--- config.mk ---
export PLATFORM = ihp-sg13g2
export DESIGN_NAME = spram_initiator
export DESIGN_NICKNAME = d
export VERILOG_FILES = /design/src/rtl/spram_pkg.sv /design/src/rtl/spram_initiator.sv
export SDC_FILE = /design/constraint.sdc
export NUM_CORES = 1
export LEC_CHECK = 0
export BUFFER_PORTS_ARGS = -buffer_cell sg13g2_buf_2
export CORE_MARGIN = 20
export CORE_UTILIZATION = 44
export DETAILED_ROUTE_END_ITERATION = 8
export PLACE_DENSITY = 0.85
export SETUP_SLACK_MARGIN = 0.1
export SLEW_MARGIN = 15
export SYNTH_ARGS = -nofsm -noshare
export SYNTH_HDL_FRONTEND = slang
export SYNTH_SLANG_ARGS = --single-unit
--- constraint.sdc ---
create_clock -name clk -period 0.8 [get_ports clk]
set_input_delay 0.04 -clock clk [delete_from_list [all_inputs] [get_ports clk]]
set_output_delay 0.04 -clock clk [all_outputs]
set_load 0.02 [all_outputs]
--- src/rtl/spram_pkg.sv ---
// Shared types and default widths for the single-port RAM initiator
// and the single_port_ram instances it drives.
package spram_pkg;

  localparam int SPRAM_DW = 8;
  localparam int SPRAM_AW = 4;

  typedef enum logic [2:0] {
    IDLE    = 3'd0,
    WRITE   = 3'd1,
    READ    = 3'd2,
    CAPTURE = 3'd3,
    RSP     = 3'd4,
    INIT    = 3'd5
  } state_e;

endpackage

--- src/rtl/spram_initiator.sv ---
// Client-side sequencer for a single-port RAM with one-cycle read latency.
// Optional SPRAM_INIT_CLEAR_EN: zero-fill sweep of the RAM after reset.
module spram_initiator
  import spram_pkg::*;
#(
  parameter int DATA_WIDTH = SPRAM_DW,
  parameter int ADDR_WIDTH = SPRAM_AW
) (
  input  logic                  clk,
  input  logic                  rst,
  input  logic                  req_valid,
  output logic                  req_ready,
  input  logic                  req_we,
  input  logic [ADDR_WIDTH-1:0] req_addr,
  input  logic [DATA_WIDTH-1:0] req_wdata,
  output logic                  wr_ack,
  output logic                  rsp_valid,
  input  logic                  rsp_ready,
  output logic [DATA_WIDTH-1:0] rsp_rdata,
  output logic                  mem_en,
  output logic [ADDR_WIDTH-1:0] mem_addr,
  output logic [DATA_WIDTH-1:0] mem_din,
  input  logic [DATA_WIDTH-1:0] mem_dout
);

  state_e                  state_q, state_d;
  logic                    mem_en_q, mem_en_d;
  logic [ADDR_WIDTH-1:0]   mem_addr_q, mem_addr_d;
  logic [DATA_WIDTH-1:0]   mem_din_q, mem_din_d;
  logic                    wr_ack_q, wr_ack_d;
  logic                    rsp_valid_q, rsp_valid_d;
  logic [DATA_WIDTH-1:0]   rsp_rdata_q, rsp_rdata_d;
  logic                    accept;

`ifdef SPRAM_INIT_CLEAR_EN
  localparam state_e RST_STATE = INIT;
  localparam logic   RST_EN    = 1'b1;
`else
  localparam state_e RST_STATE = IDLE;
  localparam logic   RST_EN    = 1'b0;
`endif

  assign req_ready = (state_q == IDLE);
  assign accept    = req_valid && req_ready;

  assign mem_en    = mem_en_q;
  assign mem_addr  = mem_addr_q;
  assign mem_din   = mem_din_q;
  assign wr_ack    = wr_ack_q;
  assign rsp_valid = rsp_valid_q;
  assign rsp_rdata = rsp_rdata_q;

  // Next state and next value of every registered output.
  always_comb begin
    state_d     = state_q;
    mem_addr_d  = mem_addr_q;
    mem_din_d   = mem_din_q;
    rsp_valid_d = rsp_valid_q;
    rsp_rdata_d = rsp_rdata_q;
    unique case (state_q)
      IDLE: begin
        if (accept) begin
          mem_addr_d = req_addr;
          mem_din_d  = req_wdata;
          state_d    = req_we ? WRITE : READ;
        end
      end
      WRITE:   state_d = IDLE;
      READ:    state_d = CAPTURE;
      CAPTURE: begin
        rsp_rdata_d = mem_dout;
        rsp_valid_d = 1'b1;
        state_d     = RSP;
      end
      RSP: begin
        if (rsp_ready) begin
          rsp_valid_d = 1'b0;
          state_d     = IDLE;
        end
      end
      INIT: begin
`ifdef SPRAM_INIT_CLEAR_EN
        mem_din_d = '0;
        if (mem_addr_q == '1) begin
          state_d = IDLE;
        end else begin
          mem_addr_d = mem_addr_q + ADDR_WIDTH'(1);
        end
`else
        state_d = IDLE;
`endif
      end
      default: state_d = IDLE;
    endcase
    // Strobes follow the state they belong to, so register them from state_d.
    mem_en_d = (state_d == WRITE) || (state_d == INIT);
    wr_ack_d = (state_d == WRITE);
  end

  // State and output registers with synchronous reset.
  always_ff @(posedge clk) begin
    if (rst) begin
      state_q     <= RST_STATE;
      mem_en_q    <= RST_EN;
      mem_addr_q  <= '0;
      mem_din_q   <= '0;
      wr_ack_q    <= 1'b0;
      rsp_valid_q <= 1'b0;
      rsp_rdata_q <= '0;
    end else begin
      state_q     <= state_d;
      mem_en_q    <= mem_en_d;
      mem_addr_q  <= mem_addr_d;
      mem_din_q   <= mem_din_d;
      wr_ack_q    <= wr_ack_d;
      rsp_valid_q <= rsp_valid_d;
      rsp_rdata_q <= rsp_rdata_d;
    end
  end

endmodule

--- ihp-sg13g2_excerpts/config.mk ---
# Some lines of ihp-sg13g2/config.mk
# The design's config.mk overrides what is set with ?=.
export DONT_USE_CELLS += \
sg13g2_lgcp_1 \
sg13g2_sighold \
sg13g2_slgcp_1 \
sg13g2_dfrbp_2
export CORE_MARGIN ?= 17.5
export PLACE_DENSITY ?= 0.65
export MIN_ROUTING_LAYER    ?= Metal2
export MAX_ROUTING_LAYER    ?= Metal5
--- ihp-sg13g2_excerpts/tech.lef ---
# Some lines of ihp-sg13g2/lef/sg13g2_tech.lef
LAYER Metal1
  TYPE ROUTING ;
  DIRECTION HORIZONTAL ;
  PITCH 0.42 ;
  WIDTH 0.16 ;
END Metal1
LAYER Metal2
  TYPE ROUTING ;
  DIRECTION VERTICAL ;
  PITCH 0.48 ;
  WIDTH 0.20 ;
END Metal2
LAYER Metal3
  TYPE ROUTING ;
  DIRECTION HORIZONTAL ;
  PITCH 0.42 ;
  WIDTH 0.20 ;
END Metal3
LAYER Metal4
  TYPE ROUTING ;
  DIRECTION VERTICAL ;
  PITCH 0.48 ;
  WIDTH 0.20 ;
END Metal4
LAYER Metal5
  TYPE ROUTING ;
  DIRECTION HORIZONTAL ;
  PITCH 0.42 ;
  WIDTH 0.20 ;
END Metal5
# Some lines of ihp-sg13g2/lef/sg13g2_stdcell.lef
SITE CoreSite
  CLASS CORE ;
  SIZE 0.48 BY 3.78 ;
END CoreSite
--- ihp-sg13g2_excerpts/setRC.tcl ---
# Some lines of ihp-sg13g2/setRC.tcl
# Resistance in kohm and capacitance in pF, per um of wire. Final timing uses extracted values instead.
set_layer_rc -layer Metal2 -resistance 2.53519E-03 -capacitance 1.69121E-04
set_layer_rc -layer Metal3 -resistance 1.54329E-03 -capacitance 1.82832E-04
set_layer_rc -layer Metal4 -resistance 6.31424E-04 -capacitance 1.66454E-04
set_layer_rc -layer Metal5 -resistance 6.84051E-04 -capacitance 8.57431E-05
set_wire_rc -signal -resistance 2.07259E-03 -capacitance 1.73072E-04
set_wire_rc -clock -resistance 2.48603E-03 -capacitance 1.44812E-04
--- ihp-sg13g2_excerpts/cells.lib ---
/* Parts of the Liberty data used for synthesis and timing (excerpt, values as in the source). It
   holds, for a selection of cell families, the type with the most total area after synthesis (run
   1). Some cells of the worst setup path after layout (run 1) are included. Delay tables are given
   for some arcs of that path, cut to the rows and columns near its slews and loads. Of an arc's
   conditions, only those that set its delay on the path are kept. Further tables are examples, with
   their first few index points only. Everything else is left out. */
/* ihp-sg13g2/lib/sg13g2_stdcell_typ_1p20V_25C.lib */
library (sg13g2_stdcell_typ_1p20V_25C) {
  delay_model : table_lookup;
  capacitive_load_unit (1,pf);
  leakage_power_unit : "1pW";
  time_unit : "1ns";
  voltage_unit : "1V";
  nom_temperature : 25;
  nom_voltage : 1.2;
  operating_conditions (sg13g2_stdcell_typ_1p20V_25C) {
    process : 1;
    temperature : 25;
    voltage : 1.2;
  }
  power_lut_template (POWER_7x7ds1) {
    variable_1 : input_transition_time;
    variable_2 : total_output_net_capacitance;
  }
  lu_table_template (TIMING_DELAY_7x7ds1) {
    variable_1 : input_net_transition;
    variable_2 : total_output_net_capacitance;
  }
  power_lut_template (passive_POWER_7x1ds1) {
    variable_1 : input_transition_time;
  }
  cell (sg13g2_and2_2) {
    area : 10.8864;
    pin (X) {
      direction : "output";
      function : "(A*B)";
      timing () {
        related_pin : "A";
        timing_sense : positive_unate;
        timing_type : combinational;
        cell_rise (TIMING_DELAY_7x7ds1) {
          index_1 ("0.0966, 0.174");
          index_2 ("0.001, 0.0468");
          values ( \
            "0.118442, 0.19711", \
            "0.144467, 0.225039" \
          );
        }
      }
    }
    pin (A) {
      direction : "input";
      capacitance : 0.00253864;
    }
    pin (B) {
      direction : "input";
      capacitance : 0.00255322;
    }
  }
  cell (sg13g2_buf_8) {
    area : 23.5872;
    pin (X) {
      direction : "output";
      function : "A";
      timing () {
        related_pin : "A";
        timing_sense : positive_unate;
        timing_type : combinational;
        cell_rise (TIMING_DELAY_7x7ds1) {
          index_1 ("0.0186, 0.0966");
          index_2 ("0.001, 0.1872");
          values ( \
            "0.0558704, 0.128711", \
            "0.0936785, 0.167695" \
          );
        }
      }
    }
    pin (A) {
      direction : "input";
      capacitance : 0.00856578;
    }
  }
  cell (sg13g2_dfrbpq_1) {
    area : 48.9888;
    cell_leakage_power : 510.516;
    pin (Q) {
      direction : "output";
      function : "IQ";
    }
    pin (CLK) {
      direction : "input";
      capacitance : 0.00276968;
      internal_power () {
        rise_power (passive_POWER_7x1ds1) {
          index_1 ("0.0186, 0.0966, 0.174");
          values ( \
            "0.0110468, 0.0106605, 0.0106869" \
          );
        }
      }
    }
    pin (D) {
      direction : "input";
      capacitance : 0.00141962;
    }
    pin (RESET_B) {
      direction : "input";
      capacitance : 0.00508666;
    }
    ff (IQ,IQN) {
      clear : "RESET_B'";
      clocked_on : "CLK";
      next_state : "D";
    }
  }
  cell (sg13g2_dfrbpq_2) {
    area : 50.8032;
    pin (Q) {
      direction : "output";
      function : "IQ";
      timing () {
        related_pin : "CLK";
        timing_sense : non_unate;
        timing_type : rising_edge;
        cell_fall (TIMING_DELAY_7x7ds1) {
          index_1 ("0.0186, 0.0966, 0.174");
          index_2 ("0.001, 0.0468");
          values ( \
            "0.166796, 0.229169", \
            "0.204373, 0.266674", \
            "0.229688, 0.291984" \
          );
        }
      }
    }
    pin (CLK) {
      direction : "input";
      capacitance : 0.00277906;
    }
    pin (D) {
      direction : "input";
      capacitance : 0.00142328;
    }
    pin (RESET_B) {
      direction : "input";
      capacitance : 0.00513072;
    }
    ff (IQ,IQN) {
      clear : "RESET_B'";
      clocked_on : "CLK";
      next_state : "D";
    }
  }
  cell (sg13g2_mux2_1) {
    area : 18.144;
    cell_leakage_power : 246.339;
    pin (X) {
      direction : "output";
      function : "(!S*A0)+(S*A1)";
      timing () {
        related_pin : "S";
        timing_sense : negative_unate;
        timing_type : combinational;
        when : "(A0 * !A1)";
        cell_fall (TIMING_DELAY_7x7ds1) {
          index_1 ("0.0186, 0.0966, 0.174");
          index_2 ("0.001, 0.0234, 0.039");
          values ( \
            "0.138607, 0.204684, 0.240811", \
            "0.171992, 0.237997, 0.274246", \
            "0.193266, 0.259153, 0.295551" \
          );
        }
      }
      internal_power () {
        related_pin : "S";
        rise_power (POWER_7x7ds1) {
          index_1 ("0.0186, 0.0966, 0.174");
          index_2 ("0.001, 0.0234, 0.039");
          values ( \
            "0.00907677, 0.00945737, 0.00948487", \
            "0.00898543, 0.00934673, 0.00940513", \
            "0.00895423, 0.00924473, 0.00930633" \
          );
        }
      }
    }
    pin (A0) {
      direction : "input";
      capacitance : 0.00278055;
    }
    pin (A1) {
      direction : "input";
      capacitance : 0.00288461;
    }
    pin (S) {
      direction : "input";
      capacitance : 0.00505031;
    }
  }
  cell (sg13g2_nor2b_1) {
    area : 9.072;
    cell_leakage_power : 130.258;
    pin (Y) {
      direction : "output";
      function : "!(A+!B_N)";
    }
    pin (A) {
      direction : "input";
      capacitance : 0.00292348;
    }
    pin (B_N) {
      direction : "input";
      capacitance : 0.00226593;
    }
  }
  cell (sg13g2_nor3_2) {
    area : 16.3296;
    pin (Y) {
      direction : "output";
      function : "!(A+B+C)";
      timing () {
        related_pin : "A";
        timing_sense : negative_unate;
        timing_type : combinational;
        cell_rise (TIMING_DELAY_7x7ds1) {
          index_1 ("0.0186, 0.0966, 0.174");
          index_2 ("0.001, 0.0468");
          values ( \
            "0.0698204, 0.274513", \
            "0.0948904, 0.301871", \
            "0.109775, 0.323608" \
          );
        }
      }
    }
    pin (A) {
      direction : "input";
      capacitance : 0.00575969;
    }
    pin (B) {
      direction : "input";
      capacitance : 0.0057518;
    }
    pin (C) {
      direction : "input";
      capacitance : 0.00557185;
    }
  }
}
# The excerpt's cells in the synthesized netlist (run 1)
[synth_cell_usage]
columns = ["cell", "count", "area_um2"]
rows = [
  ["dfrbpq_1", 25, 1224.7],
  ["mux2_1", 18, 326.6],
  ["nor2b_1", 33, 299.4],
  ["buf_8", 1, 23.6],
  ["nor3_2", 1, 16.3],
  ["and2_2", 1, 10.9],
  ["other types (12)", 23, 232.2],
  ["all cells", 102, 2133.7],
]

# Slew, load and delay along the final worst setup path (run 1)
# With extracted wires. A load is pins plus wire; the timer also models wire resistance, so a delay can differ from the table's value at that load.
[layout_path_start]
path_kind = "register -> register"
launch_clk_at_ns = 0.1986
[layout_path_arcs]
columns = ["cell", "arc", "edge_in_out", "input_wire_delay_ns", "input_transition_ns", "output_load_pF", "arc_delay_ns"]
rows = [
  ["dfrbpq_2", "CLK -> Q", "rise -> fall", 0.0000, 0.0779, 0.0158, 0.2154],
  ["nor3_2", "A -> Y", "fall -> rise", 0.0002, 0.0370, 0.0108, 0.1197],
  ["and2_2", "A -> X", "rise -> rise", 0.0001, 0.1013, 0.0331, 0.1750],
  ["buf_8", "A -> X", "rise -> rise", 0.0002, 0.0834, 0.0424, 0.1036],
  ["mux2_1", "S -> X", "rise -> fall", 0.0003, 0.0357, 0.0047, 0.1567],
]
[layout_path_end]
arrival_time_ns = 0.9698
t_required_ns = 0.8840
slack_ns = -0.0858

==> results by stage, run 1 <==
Outcome:
- The flow ran to the end, but the final reports show violations.
- The checks that failed: setup timing.

Pwr:
- The share of power burned in registers is 69.5%.
- The portion of total power attributed to the clock network is 15.5%.
- IR analysis of the VDD net gives a maximum drop of 0.009271 V.
- The internal power of the cells totals 2.104 mW.
- For this design the static power due to leakage is 108.0 nW.
- In this run switching power makes up 17.41% of total power.
- In this run, the combinational gates consume 15.0% of the power.
- The power dissipated by switching net loads is 0.4437 mW.
- Overall power consumption after layout is estimated at 2.548 mW.
- The total power divided by cell area is 842.4 nW/µm².

STA:
- The summed negative setup slack over all endpoints is -1444 ps.
- The final period utilization is 110.7%.
- The number of pins exceeding their max-slew limit in the final report came to 0.
- The setup-violating endpoint count in the final report is 22.
- The post-layout worst setup margin is -85.82 ps.
- Setup repair after global routing could not meet its margin everywhere.
- The worst hold margin is 13.38 ps.
- Static timing analysis puts the maximum clock frequency at 1129 MHz.
- The final clock skew is 7.433 ps.
- The worst slew margin relative to its limit is 93.00%.
- The number of max-fanout violations in the final report is 0.
- The shortest period the worst path allows is 885.8 ps.
- The slew at the pin closest to its max-slew limit is 175.4 ps.
- The number of endpoints with negative hold slack in the final report is 0.

Detailed routing:
- The DRC violations left is 0.
- The count of nets left with antenna violations once routing finished came out at 0.
- Summed over all layers, the routed wires come to 4.847 mm.
- After detailed routing, the number of vias per cell comes to 4.887.
- Across all layers, the routed design uses 948 vias.
- The count of TritonRoute iterations in the first routing pass is 4.
- After detailed routing, the average wire length per cell comes to 24.98 µm.
- The detailed router's first-iteration violation count is 42.

GRT:
- The global routing stage identified its most utilized layer as Metal2.
- The via count of the first global-routing pass is 1000.
- The residual overflow from global routing is 0.
- The global-route total usage across every layer is 5.494%.
- For this run, global-route usage on Metal4 was measured as 0%.
- In the global route stage, Metal3 resource usage came out at 6.467%.
- The first-pass GRT wire length is 7.128 mm.
- Global routing consumed, on the Metal2 layer, 16.90% of the routing resources.
- The pin count of the biggest net entering global routing is 9.
- The number of antenna violations at the first check in global routing came to 0.

Die:
- For this configuration, the core starts out at a cell density of 48.04%.
- The die span in y is 109.6 µm.
- The die outline width is 109.6 µm.
- Pin placement for this block handled 49 I/O pins.
- The core region is 4442 µm².
- The die area is 12020 µm².
- After floorplanning, the core was divided into 17 placement rows.
- The well tap count is 0.

Yosys:
- The post-synthesis average cell area is 20.92 µm².
- The synthesized cell area is 2134 µm².
- The number of warnings printed during yosys synthesis is 1.
- The synthesized design contains 25 register bits.
- Sequential cells were found to cover 57.40% of the synthesized design area.
- The post-synthesis instance total is 102.
- Synthesis instantiated 18 different standard cells from the library.

CTS:
- The number of sinks driven by the clock tree is 25.
- The tree is rooted in a sg13g2_buf_2.
- The clock latency reported for the late side of the worst-skew pair is 200 ps.
- The CTS tree is done.
- Clock-pin slew was measured on the worst setup and hold paths at 80 ps.
- No sink is reached through more buffers than the 2 on the longest clock path.
- The number of clock buffers added by TritonCTS is 5.
- CTS built an H-tree with a depth of 2.
- The number of hold buffers added after CTS was 0.

Placement:
- The final weighted congestion of routability-driven global placement is 0.5258.
- The total of buffers placed on input and output ports is 48.
- OpenSTA, run right after detailed placement, puts the worst setup slack at -37.69 ps.
- The wire-length estimate of the detail-placed layout is 4.013 mm.
- The placed instance area is 2801 µm².
- The cell count after placement is 182.

Worst setup path:
- The top fanout value on the critical path is 6.
- Data on the critical path arrives at its endpoint at 970 ps.
- Traced cell by cell, the critical path runs through nor3_2 -> and2_2 -> buf_8 -> mux2_1.
- The slowest stage cell on the critical path is sg13g2_dfrbpq_2.
- The kind of capture point of the worst setup path is a flop.
- For the worst setup path, the data required time is 880 ps.
- The startpoint-to-endpoint class of the critical path is flop to flop.
- The largest incremental delay on the critical path is 220 ps.
- STA classifies the critical path startpoint as a flop.

Finish:
- The share of final-layout standard cells stronger than drive strength 1 is 40.72%.
- Excluding fillers, the count of instances in the completed layout stands at 194.
- The number of antenna diodes in the final layout is 0.
- The layout has 219 filler cells.
- The area used by sequential logic in the layout is 1230 µm².
- The final-stage net count is 218.
- The finished cells cover 3025 µm².
- For this run, the share of the core covered by cells in the final layout is 68.10%.
- The area growth from synthesis to layout is 41.75%.
- The combined area of the multi-input logic cells is 876.4 µm².

Job:
- The total of max-cap violations is 0.

Hold path:
- The path class of the lowest-slack min-delay path is primary input to flop.
==> registers in the layout, indices dropped and copies added (netlist names) <==
register and count:
mem_addr 4, rsp_valid 1, mem_din 8, state_q 3
rsp_rdata 8, mem_en 1
==> final cells by class <==
type | instances | share of cell area, %
Inverter | 1 | 0.1800
Multi-Input combinational cell | 68 | 28.97
Timing Repair Buffer | 67 | 22.14
Clock buffer | 5 | 1.500
Sequential cell | 25 | 40.67
Tie cell | 25 | 5.999
Clock inverter | 3 | 0.5399
==> cell families (layout without fill, tap and decap cells) <==
logic type | count (synthesis) | in the layout | synth area share (%)
other | 1 | 25 | 0.3401
flip-flops | 25 | 25 | 57.40
buffers and inverters | 8 | 76 | 3.656
AND/OR/NAND/NOR | 44 | 44 | 19.73
multiplexers | 20 | 20 | 17.18
AO/OA/AOI/OAI | 4 | 4 | 1.701
==> metal layers <==
metal / wire length, µm / vias up
Metal3: 1553 / 10
Metal5: 0 / -
Metal2: 3245 / 422
Metal4: 48 / 0
Metal1: - / 516
==> critical path: cells and delay by family, from the launching register on <==
| kind | cells | cell delay [ps] |
|---|---|---|
| multiplexers | 1 | 160 |
| buffers and inverters | 1 | 100 |
| flip-flops | 1 | 220 |
| AND/OR/NAND/NOR | 2 | 300 |
==> cell usage in the layout (no fill, tap or decap), drive strengths merged <==
master,n
nor4,3
tiehi,25
inv,4
nor2,1
buf,72
nor2b,33
nand3b,2
mux2,20
a21oi,4
nor3,2
dfrbpq,25
nand2,1
and3,1
and2,1
==> Yosys cell counts <==
cell | count | area share (%)
sg13g2_mux2_2 | 2 | 1.9
sg13g2_nand3b_1 | 2 | 1.2
sg13g2_buf_8 | 1 | 1.1
sg13g2_nor3_2 | 1 | 0.77
sg13g2_and2_2 | 1 | 0.51
sg13g2_nor2_1 | 1 | 0.34
sg13g2_and3_1 | 1 | 0.60
sg13g2_buf_1 | 3 | 1.0
sg13g2_nor4_1 | 3 | 1.5
sg13g2_mux2_1 | 18 | 15
sg13g2_inv_1 | 1 | 0.26
sg13g2_nand2_1 | 1 | 0.34
sg13g2_nor2b_1 | 33 | 14
sg13g2_a21oi_1 | 4 | 1.7
sg13g2_tiehi | 1 | 0.34
sg13g2_nor3_1 | 1 | 0.43
sg13g2_buf_2 | 3 | 1.3
sg13g2_dfrbpq_1 | 25 | 57
==> timing repair <==
item                       in CTS  in global routing
setup buffers                   2                  2
setup endpoints to repair      23                 25
pin swaps                       3                  4
resized for setup              10                 12
==> power by group through the flow <==
stage          Clock (mW)  Sequential [mW]  Combinational [mW]
3_5_place_dp            0             1.81               0.318
5_1_grt             0.431             1.77               0.405
6_report            0.395             1.77               0.382
4_1_cts             0.400             1.77               0.356
3_3_place_gp            0             1.80               0.303
2_1_floorplan           0             1.84               0.164
==> final timing paths <==
path	startpoint	endpoint	slack [ps]	depth (start not counted)
worst max register to register	state_q[1]$_SDFF_PP0_	mem_addr[1]$_SDFFE_PP0P_	-90	4
worst min register to register	rsp_valid$_SDFFE_PP0P_	rsp_valid$_SDFFE_PP0P_	360	2
worst max-delay path	state_q[1]$_SDFF_PP0_	mem_addr[1]$_SDFFE_PP0P_	-90	4
worst min-delay path	req_valid	mem_en$_SDFF_PP0_	10	3
Note: power is estimated with default switching activity, not from simulation.
==> run 2, diff against run 1 <==
Settings changed: MAX_ROUTING_LAYER set to Metal4.
==> run 2 against run 1 <==
Effect of this change:
- cell count did not move
- register-to-register slack barely moved
- critical path type unchanged
- highest routed layer unchanged
- combinational power barely moved
- setup slack improved by 2.4 ps
- the run still ends with setup timing unresolved
- fmax rose by 0.27%
- critical path depth did not move
- count of clock-buffer cells in the layout did not move
- utilization did not move
==> results by stage, run 2 (synthesis gave the netlist of run 1 again) <==
STA:
- Once routing completed, OpenROAD measured the worst setup slack at -83.44 ps.
- Setup repair after global routing could not meet its margin everywhere.
- The shortest period the worst path allows is 883.4 ps.
- The number of pins exceeding their max-slew limit in the final report is 0.
- The final clock skew is 6.669 ps.
- For this run, the top clock speed supported by timing is 1132 MHz.
- The number of max-fanout violations in the final report is 0.
- The number of endpoints with negative hold slack in the final report is 0.
- The worst slew margin relative to its limit is 93.01%.
- At the pin with the least slew margin, the transition time is 175.4 ps.
- Setup violations remaining at the end of the flow were counted as 22.
- The worst hold margin is 14.09 ps.
- The final period utilization is 110.4%.

Worst setup path:
- The worst setup path is captured at a flop.
- The startpoint-to-endpoint class of the critical path is flop to flop.
- The critical path's top delay family is simple AND/OR/NAND/NOR gates.
- The worst setup path is launched from a flop.
- At the worst endpoint, the required time is 880 ps.
- Traced cell by cell, the critical path runs through nor3_2 -> and2_2 -> buf_8 -> mux2_1.
- The worst reg2reg path endpoint is mem_addr[1]$_SDFFE_PP0P_.
- The critical path crosses 4 cells after its start point.
- Across all register-to-register paths, the minimum setup slack is -80 ps.
- Among all stages on the critical path, the largest delay is contributed by sg13g2_dfrbpq_2.
- The launch instance of the worst register-to-register path is state_q[1]$_SDFF_PP0_.
- The critical path ends at mem_addr[1]$_SDFFE_PP0P_.
- Of all nets on the critical path, the largest fanout is 6.
- On the worst path, the slowest cell contributes a delay of 220 ps.
- The critical path data arrival time is 970 ps.
- The origin of the worst setup path is state_q[1]$_SDFF_PP0_.
- The worst reg-to-reg path cell count is 4.
- Together, buffers and inverters on the worst path number 1.

CTS:
- The CTS tree is done.
- The number of buffers created by CTS is 5.
- The clock latency reported for the late side of the worst-skew pair is 200 ps.
- The tree is rooted in a sg13g2_buf_2.
- The count of H-tree levels built during CTS is 2.
- The hold buffer count at cts is 0.
- In this run the deepest clock path goes through 2 buffers.
- After clock tree synthesis, the clock-pin slew on the worst setup and hold paths is 80 ps.
- The clock drives 25 sinks.

Pwr:
- In this run, flip-flops and latches consume 69.5% of the power.
- Dividing total power by cell area gives a power density of 842.0 nW/µm².
- Summed over all cells, the static leakage comes to 108.0 nW.
- The combinational fraction of design power is 15.0%.
- The clock network is responsible for 15.5% of the overall power.
- The internal power of the cells totals 2.104 mW.
- The switching share of total power is 17.38%.
- The largest vdd supply drop is 0.009267 V.
- The analysis attributes to net switching a power of 0.4427 mW.

GRT:
- The via count of the first global-routing pass was 1002.
- The number of antenna violations at the first check in global routing is 0.
- The residual overflow from global routing is 0.
- Global routing used 7.670% of the available tracks across all layers.
- The pin count of the biggest net entering global routing is 9.
- The first global-routing pass estimated 7.178 mm of wire.

Detailed routing:
- Summed over all nets, wire length on Metal3 after detailed routing comes to 1.560 mm.
- For this block, wires on Metal2 add up to 3.229 mm.
- In the routed design, unresolved DRC markers number 0.
- The count of TritonRoute iterations in the first routing pass is 4.
- The total wire length is 4.837 mm.
- Detailed routing placed a total of 48 µm of wire on Metal4.
- Summing over every cut layer, the via total after detailed routing is 953.
- The detailed router finished its first iteration with 54 violations.
- The routed length per placed instance is 24.93 µm.
- Once detail routing completed, the nets flagged for antenna violations numbered 0.
- After detailed routing, the number of vias per cell comes to 4.912.

Die:
- The area of the core region is 4442 µm².
- In this run the horizontal extent of the chip is 109.6 µm.
- Once the floorplan was initialized, standard cells occupied 48.04% of the core.
- The flow inserted 0 tap cells.
- For this design the top-level I/O count stands at 49.
- In this run the core area contains 17 standard-cell rows.
- The die covers 12020 µm².
- The die is 109.6 µm tall.

Finish:
- The number of diodes is 0.
- The number of fill cells in the layout is 219.
- In the final design database the tool counted 218 nets.
- Leaving out fill and tap cells, the most frequent cells in the layout are sg13g2_buf_2, sg13g2_nor2b_1, sg13g2_tiehi, sg13g2_dfrbpq_1, sg13g2_mux2_1.
- Summing all non-filler instances in the final layout gives an area of 3025 µm².
- The share of final-layout standard cells stronger than drive strength 1 is 40.72%.
- The commonest non-fill, non-tap cell in the layout is sg13g2_buf_2.
- The count of cells in the finished layout, fillers not included, comes to 194.
- The area growth from synthesis to layout is 41.75%.

Outcome:
- The run finished, with violations left.
- The checks that failed: setup timing.

Placement:
- The HPWL after detailed placement is 4.013 mm.
- The cell count after placement is 182.
- The total of buffers placed on input and output ports is 48.
- The final weighted congestion of routability-driven global placement is 0.6518.
- The placed instance area is 2801 µm².

Hold path:
- The depth of the worst hold-timing path is 3.
- The path class of the lowest-slack min-delay path is primary input to flop.

Job:
- The tool flagged a number of max-cap violations equal to 0.
-- run 2: cell counts in the layout (fill, tap and decap cells not counted) --
No cell type changed its count.
-- run 2: per-layer routing --
metal   track usage, %  part of all wire [%]  vias to the layer above
Metal5               -                     0                        -
Metal1               -                     -                      518
Metal3           6.467                    32                       10
Metal2           16.94                    67                      425
Metal4               0                  0.99                        0
-- run 2: repair_timing --
action,CTS,global route
setup buffers,2,2
gates cloned,0,0
endpoints found under the setup margin,23,25
pin swaps,3,4
resized for setup,10,12
-- run 2: power by group through the flow --
stage | Sequential (mW) | Combinational [mW] | Clock [mW]
after global placement | 1.80 | 0.303 | 0
after CTS | 1.77 | 0.356 | 0.400
after global routing | 1.77 | 0.405 | 0.431
after detailed placement | 1.81 | 0.318 | 0
after floorplan | 1.84 | 0.164 | 0
final | 1.77 | 0.381 | 0.395
-- run 2: worst min-delay path, stage by stage --
cell and delay [ps]:
sg13g2_buf_2 80, sg13g2_nand2_2 40, sg13g2_nor3_2 30
-- run 2: layout make-up --
| type | count | area [µm²] | share of cell area, % |
|---|---|---|---|
| Sequential cell | 25 | 1230 | 40.67 |
| Multi-Input combinational cell | 68 | 876.4 | 28.97 |
| Timing Repair Buffer | 67 | 669.5 | 22.14 |
| Clock buffer | 5 | 45.36 | 1.500 |
| Clock inverter | 3 | 16.33 | 0.5399 |
| Tie cell | 25 | 181.4 | 5.999 |
| Inverter | 1 | 5.443 | 0.1800 |
-- run 2: how the worst min path moves through the flow --
stage / start / to / slack (ps)
CTS: req_we / mem_en$_SDFF_PP0_ / 7
global placement: req_valid / mem_en$_SDFF_PP0_ / 210
floorplan: req_valid / mem_en$_SDFF_PP0_ / 120
finish: req_valid / mem_en$_SDFF_PP0_ / 10
detailed placement: req_valid / mem_en$_SDFF_PP0_ / 220
global route: req_valid / mem_en$_SDFF_PP0_ / 4
-- run 2: stage by stage --
| stage | power (mW) | setup TNS (ps) | worst slack, ps | utilization (%) |
|---|---|---|---|---|
| global route | 2.609 | -2338 | -124.8 | 68.10 |
| CTS | 2.528 | -882.6 | -60.80 | 66.26 |
| finish | 2.547 | -1407 | -83.44 | 68.10 |
| floorplan | 2.001 | -1323 | -121.2 | - |
| global placement | 2.108 | 0 | 16.28 | 63.07 |
| detailed placement | 2.125 | -399.1 | -37.69 | 63.07 |
==> run 3, diff against run 2 <==
Settings changed: BUFFER_PORTS_ARGS -buffer_cell sg13g2_buf_2 to not set, CAP_MARGIN set to 20, CORE_UTILIZATION 44 to 50, DONT_BUFFER_PORTS set to 1, PLACE_DENSITY 0.85 to 0.8, REMOVE_ABC_BUFFERS set to 1.
==> run 3 against run 2 <==
Effect of this change:
- hold slack got worse by 140 ps
- fmax up 0.17%
- the run ends with hold timing, setup timing unresolved
- cell count decreased by 26%
- largest cell class unchanged
- via count is 23% lower
==> results by stage, run 3 (synthesis gave the netlist of run 1 again) <==
CTS:
- The clock reaches the later pin of the worst-skew pair after 210 ps.
- TritonCTS built the clock tree.
- TritonCTS created 5 clock buffers.
- Counting along the longest clock path gives a buffer depth of 2.
- CTS saw 25 sinks.
- The tree is rooted in a sg13g2_buf_2.
- After clock tree synthesis, the clock-pin slew on the worst setup and hold paths is 80 ps.
- The count of H-tree levels built during CTS is 2.

Detailed routing:
- Dividing the detail-routed via count by the number of cells gives 5.154.
- The detailed router's first-iteration violation count is 30.
- The routed length per placed instance is 28.06 µm.
- The count of TritonRoute iterations in the first routing pass is 4.
- The via total after detailed routing is 737.
- The DRC violations left is 0.
- For this block, the routed nets add up to 4.012 mm of wire.
- In this run the remaining antenna-violating nets after routing total 0.

Finish:
- 0 antenna diodes ended up in the layout.
- For this run, the post-layout net count is 167.
- With fillers left out, the area of the finished cells amounts to 2538 µm².
- The post-route netlist has 15.38% of its cells at a drive strength greater than 1.
- In the layout the commonest cells are sg13g2_nor2b_1, sg13g2_tiehi, sg13g2_dfrbpq_1, sg13g2_mux2_1, sg13g2_buf_2.
- The core occupancy in the finished layout is 64.77%.
- From synthesis to final layout, the design area changed by 18.96%.
- The library cell used most frequently in the layout, excluding fill and tap cells, is sg13g2_nor2b_1.

Die:
- The core region is 3919 µm².
- The die outline width is 105.3 µm.
- The well tap count is 0.
- The die is 105.3 µm tall.
- The die area is 11090 µm².
- 49 I/O pins were placed.
- For this configuration, the core starts out at a cell density of 54.44%.
- The standard-cell row count is 16.

Worst setup path:
- In this run the worst setup path terminates at mem_din[0]$_SDFFE_PP0P_.
- The worst register-to-register path begins at state_q[0]$_SDFF_PP0_.
- Across all register-to-register paths, the minimum setup slack is -80 ps.
- The kind of capture point of the worst setup path is a flop.
- The worst path required time is 890 ps.
- The critical path's top delay family is simple AND/OR/NAND/NOR gates.
- The slowest stage cell on the critical path is sg13g2_dfrbpq_2.
- Along the worst path, the maximum fanout reaches 8.
- The worst reg-to-reg path cell count is 4.
- The number of buffer and inverter instances along the worst setup path is 1.
- The largest incremental delay on the critical path is 220 ps.
- The critical path data arrival time is 970 ps.
- The endpoint identified for the worst register-to-register timing path is mem_din[0]$_SDFFE_PP0P_.
- The worst setup path is of the flop to flop kind.
- In this run the worst setup path begins at state_q[0]$_SDFF_PP0_.
- The number of logic stages on the critical path including buffering is 4.
- The critical path goes through nor3_2 -> and2_2 -> buf_8 -> mux2_2.
- The startpoint kind of the worst setup timing path is a flop.

STA:
- The number of endpoints with negative hold slack in the final report is 21.
- The number of pins exceeding their max-slew limit in the final report was 0.
- Setup violations remaining at the end of the flow were counted as 20.
- Once routing completed, OpenROAD measured the worst setup slack at -81.96 ps.
- Across all hold checks on the routed design, the worst slack comes to -127.0 ps.
- For the final routed database, the setup TNS stands at -932.8 ps.
- Timing would allow up to 1134 MHz.
- The slew at the pin closest to its max-slew limit is 178.4 ps.
- The shortest period the worst path allows is 882.0 ps.
- Dividing the final minimum period by the clock period gives 110.2%.
- The final clock skew is 13.64 ps.
- The number of max-fanout violations in the final report is 0.
- The worst pin sits at a relative slew slack of 92.89%.
- Setup repair after global routing could not meet its margin everywhere.

Pwr:
- IR analysis of the VDD net gives a maximum drop of 0.003656 V.
- Power spread over the standard cell area amounts to 962.5 nW/µm².
- The static leakage power is 100.7 nW.

Placement:
- Summed over all nets, the half-perimeter wirelength after detailed placement is 3.163 mm.
- In this run the tool buffered the top-level ports with 0 buffer cells.
- At the end of routability-driven placement, the weighted congestion stood at 0.6506.
- The placed instance area is 2326 µm².

GRT:
- Entering global routing, the biggest net connects 38 pins.
- After global routing the overflow that remains totals 0.
- The busiest layer in global routing is Metal2.
- The Metal2 routing resource usage after global routing is 14.06%.
- Global routing consumed, on the Metal3 layer, 8.001% of the routing resources.
- The number of antenna violations at the first check in global routing is 0.
- The global-route total usage across every layer is 7.420%.
- The fraction of Metal4 tracks used by global routing is 0%.
- The first global-routing pass estimated 5.968 mm of wire.
- The via count of the first global-routing pass came to 805.

Outcome:
- The run finished, with violations left.
- The final reports fail on hold timing, setup timing.

Job:
- Across the run, the number of max-cap violations was 0.

Hold path:
- The startpoint identified for the worst hold timing path is rst.
- In this run the worst hold path is classified as primary input to flop.
run 3: stage by stage:
| stage | total power [mW] | hold WS (ps) | std cells | worst slack, ps |
|---|---|---|---|---|
| 6_report | 2.443 | -127.0 | 143 | -81.96 |
| 5_1_grt | 2.520 | -140.3 | 143 | -108.6 |
| 4_1_cts | 2.436 | -115.3 | 141 | -57.29 |
| 3_5_place_dp | 2.028 | 111.6 | 128 | -60.81 |
| 3_3_place_gp | 2.018 | 112.2 | 128 | -8.397 |
| 2_1_floorplan | 1.970 | 92.72 | 119 | -174.7 |
run 3: worst min path at each step:
stage	end	slack (ps)	cells past startpoint
finish	state_q[2]$_SDFF_PP0_	-130	1
global route	state_q[2]$_SDFF_PP0_	-140	1
CTS	state_q[2]$_SDFF_PP0_	-120	1
detailed placement	rsp_rdata[4]$_SDFFE_PP0P_	110	1
global placement	rsp_rdata[7]$_SDFFE_PP0P_	110	1
floorplan	state_q[2]$_SDFF_PP0_	90	1
run 3: worst reg2reg max path: stages, from the launching register on:
cell and delay, ps:
sg13g2_dfrbpq_2 220, sg13g2_nor3_2 100, sg13g2_and2_2 160, sg13g2_buf_8 110, sg13g2_mux2_2 170
run 3: where the power goes:
part / switching [mW] / total, mW / internal [mW]
clock network: 0.269 / 0.407 / 0.137
logic: 0.0796 / 0.225 / 0.145
registers: 0.0598 / 1.81 / 1.75
run 3: area by class of cell:
cell class / count / area, µm²
clock buffers: 5 / 45.36
clock inverters: 3 / 16.33
fillers: 192 / 1381
inverters: 1 / 5.443
multi-input cells: 68 / 845.5
flip-flops and latches: 25 / 1230
tie cells: 25 / 181.4
repair buffers: 16 / 214.1
run 3: routing by layer:
metal	vias up	wire length (µm)
Metal4	0	55
Metal5	-	0
Metal2	310	2228
Metal3	11	1728
Metal1	416	-
run 3: repair_timing:
| item | 4_1_cts | 5_1_grt |
|---|---|---|
| endpoints found under the hold margin | 20 | 24 |
| pin swaps | 3 | 0 |
| setup buffers | 2 | 1 |
| setup endpoints to repair | 24 | 26 |
| hold buffers | 3 | 1 |
| gates resized for setup | 8 | 5 |
